===== src/rtl/uart_sender_arbiter.sv =====
// Shares one UART element sender between NUM_REQ print clients.
// A client keeps the sender for a whole session (round-robin pick, no preemption);
// a watchdog aborts a session whose element send never completes.
module uart_sender_arbiter #(
  parameter int NUM_REQ        = 3,
  parameter int TIMEOUT_CYCLES = 50_000_000
) (
  input  logic                  clk,
  input  logic                  rst_n,
  input  logic [NUM_REQ-1:0]    req,
  input  logic [NUM_REQ-1:0]    cli_start,
  input  logic [NUM_REQ*32-1:0] cli_data,
  input  logic [NUM_REQ-1:0]    cli_is_last_col,
  input  logic [NUM_REQ-1:0]    cli_newline_only,
  input  logic [NUM_REQ-1:0]    cli_id,
  output logic [NUM_REQ-1:0]    grant,
  output logic [NUM_REQ-1:0]    cli_ready,
  output logic [NUM_REQ-1:0]    cli_done,
  output logic                  sender_start,
  output logic [31:0]           sender_data,
  output logic                  sender_is_last_col,
  output logic                  sender_newline_only,
  output logic                  sender_id,
  input  logic                  sender_ready,
  input  logic                  sender_done,
  output logic                  illegal_start,
  output logic                  timeout
);

  localparam int IW = (NUM_REQ > 1) ? $clog2(NUM_REQ) : 1;
  localparam logic [25:0]   TIMEOUT_VAL = 26'(TIMEOUT_CYCLES);
  localparam logic [IW-1:0] LAST_IDX    = IW'(NUM_REQ - 1);

  typedef enum logic [1:0] {IDLE, OWNED, IN_FLIGHT, DRAIN} state_t;

  state_t             state_reg;
  logic [NUM_REQ-1:0] grant_reg;
  logic [IW-1:0]      rr_ptr_reg;
  logic [IW-1:0]      owner_reg;
  logic [25:0]        timer_reg;
  // Element and flags captured at the start so they stay stable until done
  logic [31:0]        data_hold_reg;
  logic               last_hold_reg;
  logic               nl_hold_reg;
  logic               id_hold_reg;

  logic               owned;
  logic               in_flight;
  logic               start_fire;
  logic               done_fire;
  logic               timeout_fire;
  logic [IW-1:0]      ptr_after_owner;
  logic               pick_valid;
  logic [IW-1:0]      pick_idx;
  int unsigned        idx;
  logic [31:0]        cli_word [NUM_REQ];

  assign owned        = (state_reg == OWNED);
  assign in_flight    = (state_reg == IN_FLIGHT);
  assign start_fire   = owned && cli_start[owner_reg] && sender_ready;
  assign done_fire    = in_flight && sender_done;
  // A done arriving in the same cycle as the deadline wins over the abort
  assign timeout_fire = in_flight && !sender_done && (timer_reg == TIMEOUT_VAL);
  assign ptr_after_owner = (owner_reg == LAST_IDX) ? '0 : owner_reg + 1'b1;

  assign grant         = grant_reg;
  assign sender_start  = start_fire;
  assign timeout       = timeout_fire;
  assign illegal_start = |(cli_start & ~grant_reg);

  // Per-client data slices and gated handshake outputs
  genvar gi;
  generate
    for (gi = 0; gi < NUM_REQ; gi++) begin : g_cli
      assign cli_word[gi]  = cli_data[32*gi +: 32];
      assign cli_ready[gi] = owned && grant_reg[gi] && sender_ready;
      assign cli_done[gi]  = done_fire && grant_reg[gi];
    end
  endgenerate

  // Round-robin pick: first requester at or after rr_ptr, wrapping
  always_comb begin
    pick_valid = 1'b0;
    pick_idx   = '0;
    idx        = 0;
    for (int i = 0; i < NUM_REQ; i++) begin
      idx = (int'(rr_ptr_reg) + i) % NUM_REQ;
      if (!pick_valid && req[idx]) begin
        pick_valid = 1'b1;
        pick_idx   = IW'(idx);
      end
    end
  end

  // Sender datapath: live from the owner while waiting, held copy while in flight
  always_comb begin
    sender_data         = '0;
    sender_is_last_col  = 1'b0;
    sender_newline_only = 1'b0;
    sender_id           = 1'b0;
    if (owned) begin
      sender_data         = cli_word[owner_reg];
      sender_is_last_col  = cli_is_last_col[owner_reg];
      sender_newline_only = cli_newline_only[owner_reg];
      sender_id           = cli_id[owner_reg];
    end else if (in_flight) begin
      sender_data         = data_hold_reg;
      sender_is_last_col  = last_hold_reg;
      sender_newline_only = nl_hold_reg;
      sender_id           = id_hold_reg;
    end
  end

  // Session FSM: grant, lock, per-element watchdog and drain after an abort
  always_ff @(posedge clk or negedge rst_n) begin
    if (!rst_n) begin
      state_reg     <= IDLE;
      grant_reg     <= '0;
      rr_ptr_reg    <= '0;
      owner_reg     <= '0;
      timer_reg     <= '0;
      data_hold_reg <= '0;
      last_hold_reg <= 1'b0;
      nl_hold_reg   <= 1'b0;
      id_hold_reg   <= 1'b0;
    end else begin
      case (state_reg)
        IDLE: begin
          if (pick_valid) begin
            grant_reg <= NUM_REQ'(1) << pick_idx;
            owner_reg <= pick_idx;
            state_reg <= OWNED;
          end
        end
        OWNED: begin
          if (start_fire) begin
            timer_reg     <= '0;
            data_hold_reg <= cli_word[owner_reg];
            last_hold_reg <= cli_is_last_col[owner_reg];
            nl_hold_reg   <= cli_newline_only[owner_reg];
            id_hold_reg   <= cli_id[owner_reg];
            state_reg     <= IN_FLIGHT;
          end else if (!req[owner_reg]) begin
            grant_reg  <= '0;
            rr_ptr_reg <= ptr_after_owner;
            state_reg  <= IDLE;
          end
        end
        IN_FLIGHT: begin
          if (timer_reg != TIMEOUT_VAL) begin
            timer_reg <= timer_reg + 26'd1;
          end
          if (sender_done) begin
            if (req[owner_reg]) begin
              state_reg <= OWNED;
            end else begin
              grant_reg  <= '0;
              rr_ptr_reg <= ptr_after_owner;
              state_reg  <= IDLE;
            end
          end else if (timeout_fire) begin
            grant_reg <= '0;
            state_reg <= DRAIN;
          end
        end
        DRAIN: begin
          if (sender_ready) begin
            rr_ptr_reg <= ptr_after_owner;
            state_reg  <= IDLE;
          end
        end
        default: state_reg <= IDLE;
      endcase
    end
  end

endmodule


===== config.mk =====
export PLATFORM = ihp-sg13g2
export DESIGN_NAME = uart_sender_arbiter
export DESIGN_NICKNAME = d
export VERILOG_FILES = /design/src/rtl/uart_sender_arbiter.sv
export SDC_FILE = /design/constraint.sdc
export NUM_CORES = 1
export LEC_CHECK = 0
export BUFFER_PORTS_ARGS = -buffer_cell sg13g2_buf_1
export CAP_MARGIN = 20
export CORE_ASPECT_RATIO = 1.5
export CORE_MARGIN = 25
export CORE_UTILIZATION = 40
export CTS_CLUSTER_SIZE = 4
export DETAILED_ROUTE_END_ITERATION = 8
export GPL_TIMING_DRIVEN = 0
export HOLD_SLACK_MARGIN = 0.05
export PLACE_DENSITY = 0.71
export SETUP_SLACK_MARGIN = 0.05
export SLEW_MARGIN = 20
export SYNTH_ARGS = -nofsm -noshare
export SYNTH_HDL_FRONTEND = slang
export SYNTH_SLANG_ARGS = --single-unit
export TNS_END_PERCENT = 10

===== constraint.sdc =====
create_clock -name clk -period 1.6 [get_ports clk]
set_clock_uncertainty 0.05 [all_clocks]
set_input_delay 0.24 -clock clk [delete_from_list [all_inputs] [get_ports clk]]
set_output_delay 0.24 -clock clk [all_outputs]
set_load 0.01 [all_outputs]

==> results of run 1 <==
[per-stage QoR]
step,std cells,hold slack (ns)
2_1_floorplan,569,0.231
3_3_place_gp,729,0.241
3_5_place_dp,777,0.244
4_1_cts,819,0.129
5_1_grt,843,0.162
6_report,843,0.159
[timing repair]
item | in CTS | in global routing
endpoints found under the setup margin | 99 | 76
hold buffers | 0 | 0
resized for setup | 167 | 63
setup buffers | 17 | 23
pin swaps | 11 | 34
[layout make-up]
type	count	area, sq um
Buffer	51	865
Clock buffer	17	749
Clock inverter	10	54.4
Fill cell	1070	8180
Inverter	21	116
Multi-Input combinational cell	425	4620
Sequential cell	70	3440
Timing Repair Buffer	249	2510
[power by group]
| group | switching [uW] | internal (uW) | total [uW] |
|---|---|---|---|
| clock | 635 | 1510 | 2150 |
| combinational | 1980 | 2180 | 4160 |
| sequential | 249 | 3160 | 3410 |
| total | 2860 | 6850 | 9710 |
[worst min-delay path: cells and delay by family]
family / cells / cell delay (ns)
AO/OA/AOI/OAI: 2 / 0.17
buffers and inverters: 1 / 0.05
[logic make-up after synthesis]
logic type,synth area share (%)
flip-flops,40.6
AO/OA/AOI/OAI,16.4
buffers and inverters,6.96
AND/OR/NAND/NOR,23.4
XOR/XNOR,0.859
multiplexers,11.8
[layout by cell type, fill, tap and decap left out, types with 11 or more instances in the layout]
| cell | instances |
|---|---|
| buf_1 | 180 |
| a21oi_1 | 42 |
| buf_2 | 66 |
| o21ai_1 | 45 |
| mux2_1 | 54 |
| inv_1 | 30 |
| nand4_1 | 12 |
| buf_16 | 33 |
| a22oi_1 | 41 |
| buf_8 | 19 |
| buf_4 | 19 |
| nand3_1 | 13 |
| and2_1 | 11 |
| nand2_1 | 31 |
| dfrbpq_1 | 65 |
| nor2b_1 | 14 |
| nand2_2 | 25 |
| nor2_1 | 63 |
[worst max-delay path by stage]
stage                  from  cells past startpoint  slack [ns]                end
2_1_floorplan  timer_reg[0]                      7        0.28      timer_reg[25]
3_3_place_gp          rst_n                      1       -0.62  data_hold_reg[28]
3_5_place_dp   state_reg[1]                     12       -0.53    sender_data[21]
4_1_cts        state_reg[1]                     12       -0.12    sender_data[21]
5_1_grt        owner_reg[0]                      9       -0.14    sender_data[16]
6_report       owner_reg[0]                      9       -0.05    sender_data[16]
[per-layer routing]
metal,vias up,global-route usage (%)
Metal5,-,0
Metal1,2615,-
Metal4,2,0.0586
Metal2,2586,22.9
Metal3,192,13.2
==> summary.md, run 1 <==
| Metric | Value |
|---|---|
| Upper clock frequency limit | 605 MHz |
| Ys flop type | dfrbpq_1 |
| Number of warnings reported in the yosys synthesis log | 1 |
| Max FFs per register | 32 |
| Arrival @ worst endpoint | 1.36 ns |
| IR Drop Worst-Case VDD | 24.2 mV |
| Largest incremental delay on the critical path | 0.18 ns |
| Area growth from synthesis to final layout | 46.1% |
| Share of the clock period used by the worst path after layout | 103% |
| CTS H-tree lvls | 4 |
| Placement-stage worst setup slack | -0.533 ns |
| Highest routed layer | Metal5 |
| Worst min-delay path startpoint | cli_data[83] |
| Number of rows created at floorplan | 46 |
| Vias | 5395 |
| Via-per-instance ratio | 6.40 |
| Clock buffers created by TritonCTS | 17 |
| Post-detailed-placement half-perimeter wirelength | 20.2 mm |
| Gate count after technology mapping | 569 |
| Die outline area | 38500 sq um |
| Cells on Worst Hold Path | 3 |
| Grt ovf | 0 |
| Static Leakage | 0.620 uW |
| Leading cell types by count after synthesis | dfrbpq_1, nor2_1, nand2_1 |
| Final Total Pwr | 9710 uW |
| Share of cells above drive strength 1 | 22.3% |
| Pin count of the biggest net entering global routing | 17 |
| Violated checks | fanout limit, setup timing |
| Final setup TNS | -0.480 ns |
| Critical Path Slowest Stage Cell | dfrbpq_1 |
| All-layer global routing usage | 8.76% |
| Share of synthesized area occupied by flip-flops and latches | 40.6% |
| Total routed wirelength | 25.6 mm |
| Terminus of the critical flop-to-flop path | timer_reg[18] |
| Detailed-routed wire length on Metal3 | 10.9 mm |
| Global-route wire length before repair | 37.8 mm |
| Setup ws final | -0.0531 ns |
| Reg-to-reg critical path startpoint | timer_reg[10] |
| Post-layout net count | 950 |
| Wire length the detailed router placed on Metal2 | 13.6 mm |
| Length of routed Metal4 wiring | 1.11 mm |
| Number of clock sinks seen by CTS | 70 |
| Worst-path cell chain | buf_8 > nor2b_1 > buf_2 > buf_8 > buf_2 > buf_8 > a22oi_1 > o21ai_1 > buf_2 |
| Count of final hold-check violations | 0 |
| Class of the worst hold path | input pin to flip-flop |
| Residual DRC count | 0 |
| Ant. Diodes | 0 |
| Dominant cell by count in the synthesized netlist | dfrbpq_1 |
| Placed inst area | 9960 sq um |
| Kind of critical path | flip-flop to output port |
| Mean instance size in the synthesized netlist | 14.9 sq um |
| Pins over their fanout limit | 1 |
| Tap cell instance count | 0 |
| Family of cells with the greatest summed delay on the critical path | buffers and inverters |
| DRC violation total after the first TritonRoute iteration | 321 |
| Clk root buf | buf_8 |
| Largest driver fanout on the critical path | 8 |
| Number of search-and-repair iterations in the first detailed-routing pass | 5 |
| Core occupancy in the finished layout | 60.2% |
| Routed wire per std cell | 30.4 microns |
| TritonCTS clock tree | done |
| CORE AREA | 20500 sq um |
| Buffers on Ports | 160 |
| Total power per unit cell area | 786 nW/um^2 |
| Yosys top cell by area | dfrbpq_1 |
| CP Buf/Inv Count | 6 |
| Count of endpoints failing setup in the final report | 19 |
| Clock Latency Late Sink | 0.30 ns |
| Antenna violations before repair | 0 |
| Fraction of synthesized cell area taken by the top area cell type | 40.6% |
| Measured slew at the worst slew-check pin | 0.465 ns |
| Cell types occupying the most area after synthesis | dfrbpq_1, mux2_1, nor2_1, a22oi_1, o21ai_1 |
| Post-route cell area | 12400 sq um |
| Logic depth of the worst register-to-register path | 9 |
| Post-DRT Antenna Nets | 0 |
| Clock period minus final worst setup slack | 1.65 ns |
| Number of nets in the synthesized netlist | 684 |
| Starting utilization of the core area | 41.2% |
| Maximum capacitance violations | 0 |
| Unrepaired setup endpoints after global routing | yes |
| Horizontal die dimension | 169 microns |
| Largest buffer count on any clock path | 2 |
| Critical Path RT | 1.31 ns |
| Number of register bits inferred by synthesis | 70 |
| Element type at the critical path end | output port |
| Critical path launch point type | flip-flop |
| Relative slew slack | 81.5% |
| DIE HEIGHT | 228 microns |
| Register-to-Register Setup Slack | 0.05 ns |
| Boundary Pins | 162 |
| Unique cell type count in the Yosys netlist | 34 |
| Final slew viol count | 0 |
| Post-Synthesis Cell Area | 8450 sq um |
| Status | finished, violations left |
| Clock slew seen by the registers of the worst setup and hold paths | 0.03 ns |
| Routability congestion estimate from global placement | 0.600 |
| Hold Crit Endpoint | data_hold_reg[19] |
| Number of global-route vias before repair | 5140 |
Power figures use the tool's default switching activity.
==> run 2: changes to the inputs <==
Settings changed: RECOVER_POWER set to 100.
==> run 2 against run 1 <==
The flow still finishes with violations (fanout limit, setup timing). Cell count unchanged. Clock power about the same. Via count grew 0.54%. Wire length grew 0.14%. Critical path depth unchanged. Sequential power about the same. Fmax is 0.40% higher. Non-clock buffer count unchanged. Global-route usage did not move. Combinational power hardly changed. Design area barely moved. Flip-flop and latch count stayed put. Critical path type unchanged. Critical endpoint is now sender_data[12]. Highest routed layer unchanged.
==> summary.md, run 2 (synthesized netlist as in run 1, its figures left out) <==
| Metric | Value |
|---|---|
| Relative slew slack | 82.1% (+0.68 points) |
| Critical Path RT | 1.31 ns (about the same) |
| Share of the clock period used by the worst path after layout | 103% (-0.41 points) |
| Die outline area | 38500 sq um (unchanged) |
| Static Leakage | 0.621 uW (+0.12%) |
| Total power per unit cell area | 787 nW/um^2 (about the same) |
| Vias | 5424 (+0.54%) |
| Setup ws final | -0.0465 ns (+0.00659 ns) |
| Pin count of the biggest net entering global routing | 17 (unchanged) |
| Antenna violations before repair | 0 (unchanged) |
| CORE AREA | 20500 sq um (unchanged) |
| Post-layout net count | 950 (unchanged) |
| Clock slew seen by the registers of the worst setup and hold paths | 0.03 ns (about the same) |
| Class of the worst hold path | input pin to flip-flop |
| Most frequent standard cell in the layout excluding fill and tap cells | buf_1 |
| Number of search-and-repair iterations in the first detailed-routing pass | 4 (-1) |
| Clock period minus final worst setup slack | 1.65 ns (-0.00659 ns) |
| Unrepaired setup endpoints after global routing | yes |
| Number of global-route vias before repair | 5140 (unchanged) |
| Max FFs per register | 32 (unchanged) |
| Largest driver fanout on the critical path | 8 (unchanged) |
| Number of clock sinks seen by CTS | 70 (unchanged) |
| Horizontal die dimension | 169 microns (unchanged) |
| Grt ovf | 0 (unchanged) |
| Routability congestion estimate from global placement | 0.600 (unchanged) |
| Largest buffer count on any clock path | 2 (unchanged) |
| All-layer global routing usage | 8.76% (unchanged) |
| Buffers on Ports | 160 (unchanged) |
| Commonest cells after routing, fill and taps aside | buf_1, dfrbpq_1, buf_2, nor2_1, mux2_1 |
| TritonCTS clock tree | done |
| Clk root buf | buf_8 |
| Ant. Diodes | 0 (unchanged) |
| Starting utilization of the core area | 41.2% (unchanged) |
| Share of cells above drive strength 1 | 21.9% (-0.36 points) |
| Residual DRC count | 0 (unchanged) |
| Kind of critical path | flip-flop to output port |
| Area growth from synthesis to final layout | 46.0% (about the same) |
| Violated checks | fanout limit, setup timing |
| DRC violation total after the first TritonRoute iteration | 326 (+1.6%) |
| CTS H-tree lvls | 4 (unchanged) |
| Count of endpoints failing setup in the final report | 19 (unchanged) |
| Boundary Pins | 162 (unchanged) |
| Tap cell instance count | 0 (unchanged) |
| Routed wire per std cell | 30.4 microns (+0.14%) |
| Count of final hold-check violations | 0 (unchanged) |
| IR Drop Worst-Case VDD | 24.3 mV (+0.26%) |
| Via-per-instance ratio | 6.43 (+0.54%) |
| Count of hold-fix buffers inserted at cts | 0 (unchanged) |
| Final Total Pwr | 9710 uW (about the same) |
| Global-route wire length before repair | 37.8 mm (unchanged) |
| Upper clock frequency limit | 607 MHz (+0.40%) |
| Post-detailed-placement half-perimeter wirelength | 20.2 mm (unchanged) |
| Number of rows created at floorplan | 46 (unchanged) |
| Pins over their fanout limit | 1 (unchanged) |
| Status | finished, violations left |
| Final slew viol count | 0 (unchanged) |
| Maximum capacitance violations | 0 (unchanged) |
| WHS | 0.160 ns (+0.000826 ns) |
| DIE HEIGHT | 228 microns (unchanged) |
| Clock buffers created by TritonCTS | 17 (unchanged) |
| Clock Latency Late Sink | 0.29 ns (about the same) |
| Post-DRT Antenna Nets | 0 (unchanged) |
| Arrival @ worst endpoint | 1.36 ns (about the same) |
| Total routed wirelength | 25.6 mm (+0.14%) |
| Element type at the critical path end | output port |
| Measured slew at the worst slew-check pin | 0.448 ns (-0.0170 ns) |
| Critical path launch point type | flip-flop |
==> run 2: cell types whose count changed in the layout (fill, tap and decap cells not counted) <==
cell and change:
dfrbpq_1 +1, dfrbpq_2 -1, buf_2 -1, buf_1 +2
buf_4 -1
==> run 2: critical path: stages (launching register included) <==
cell	delay (ns)
dfrbpq_1	0.18
buf_8	0.09
nor2b_1	0.07
buf_2	0.11
buf_8	0.09
buf_2	0.10
buf_8	0.09
a22oi_1	0.09
o21ai_1	0.12
buf_2	0.12
==> run 2: layout make-up <==
| class | count | area, sq um |
|---|---|---|
| Fill cell | 1069 | 8190 |
| Multi-Input combinational cell | 425 | 4620 |
| Sequential cell | 70 | 3440 |
| Timing Repair Buffer | 249 | 2510 |
| Buffer | 51 | 856 |
| Clock buffer | 17 | 749 |
| Inverter | 21 | 116 |
| Clock inverter | 10 | 54.4 |
==> run 2: power by group <==
part	switching, uW	internal [uW]
Sequential	250	3160
Combinational	1980	2180
Clock	633	1510
Total	2860	6850
==> run 2: per-layer routing <==
layer / vias up / GRT usage [%] / wire length (microns) / share of wire (%)
Metal1: 2616 / - / - / -
Metal2: 2603 / 22.9 / 13500 / 53
Metal3: 203 / 13.2 / 11000 / 43
Metal4: 2 / 0.0586 / 1180 / 4.6
Metal5: - / 0 / 1 / 0.0039
==> run 2: final timing paths <==
check,start,endpoint,slack [ns],depth (start not counted)
max in group asynchronous,rst_n,data_hold_reg[19],0.63,4
worst max register to register,timer_reg[10],timer_reg[21],-0.01,9
worst max-delay path,owner_reg[0],sender_data[12],-0.05,9
worst min register to register,nl_hold_reg,nl_hold_reg,0.26,2
min in group asynchronous,rst_n,timer_reg[22],0.32,2
worst min-delay path,cli_data[83],data_hold_reg[19],0.16,3
==> run 2: per-stage QoR <==
stage	TNS [ns]	cell area (sq um)	util, %	instances	worst slack, ns
after floorplan	0	8450	-	569	0.280
after global placement	-41.88	9610	46.8	729	-0.624
after detailed placement	-25.35	9960	48.5	777	-0.533
after CTS	-3.21	11800	57.4	819	-0.119
after global routing	-3.70	12300	60.1	843	-0.139
final	-0.436	12300	60.1	843	-0.0465
==> run 2: what timing repair did <==
| item | 4_1_cts | 5_1_grt |
|---|---|---|
| endpoints found under the setup margin | 99 | 76 |
| pin swaps | 11 | 34 |
| setup buffers | 17 | 23 |
| gates resized for setup | 167 | 63 |
| cloned | 0 | 0 |
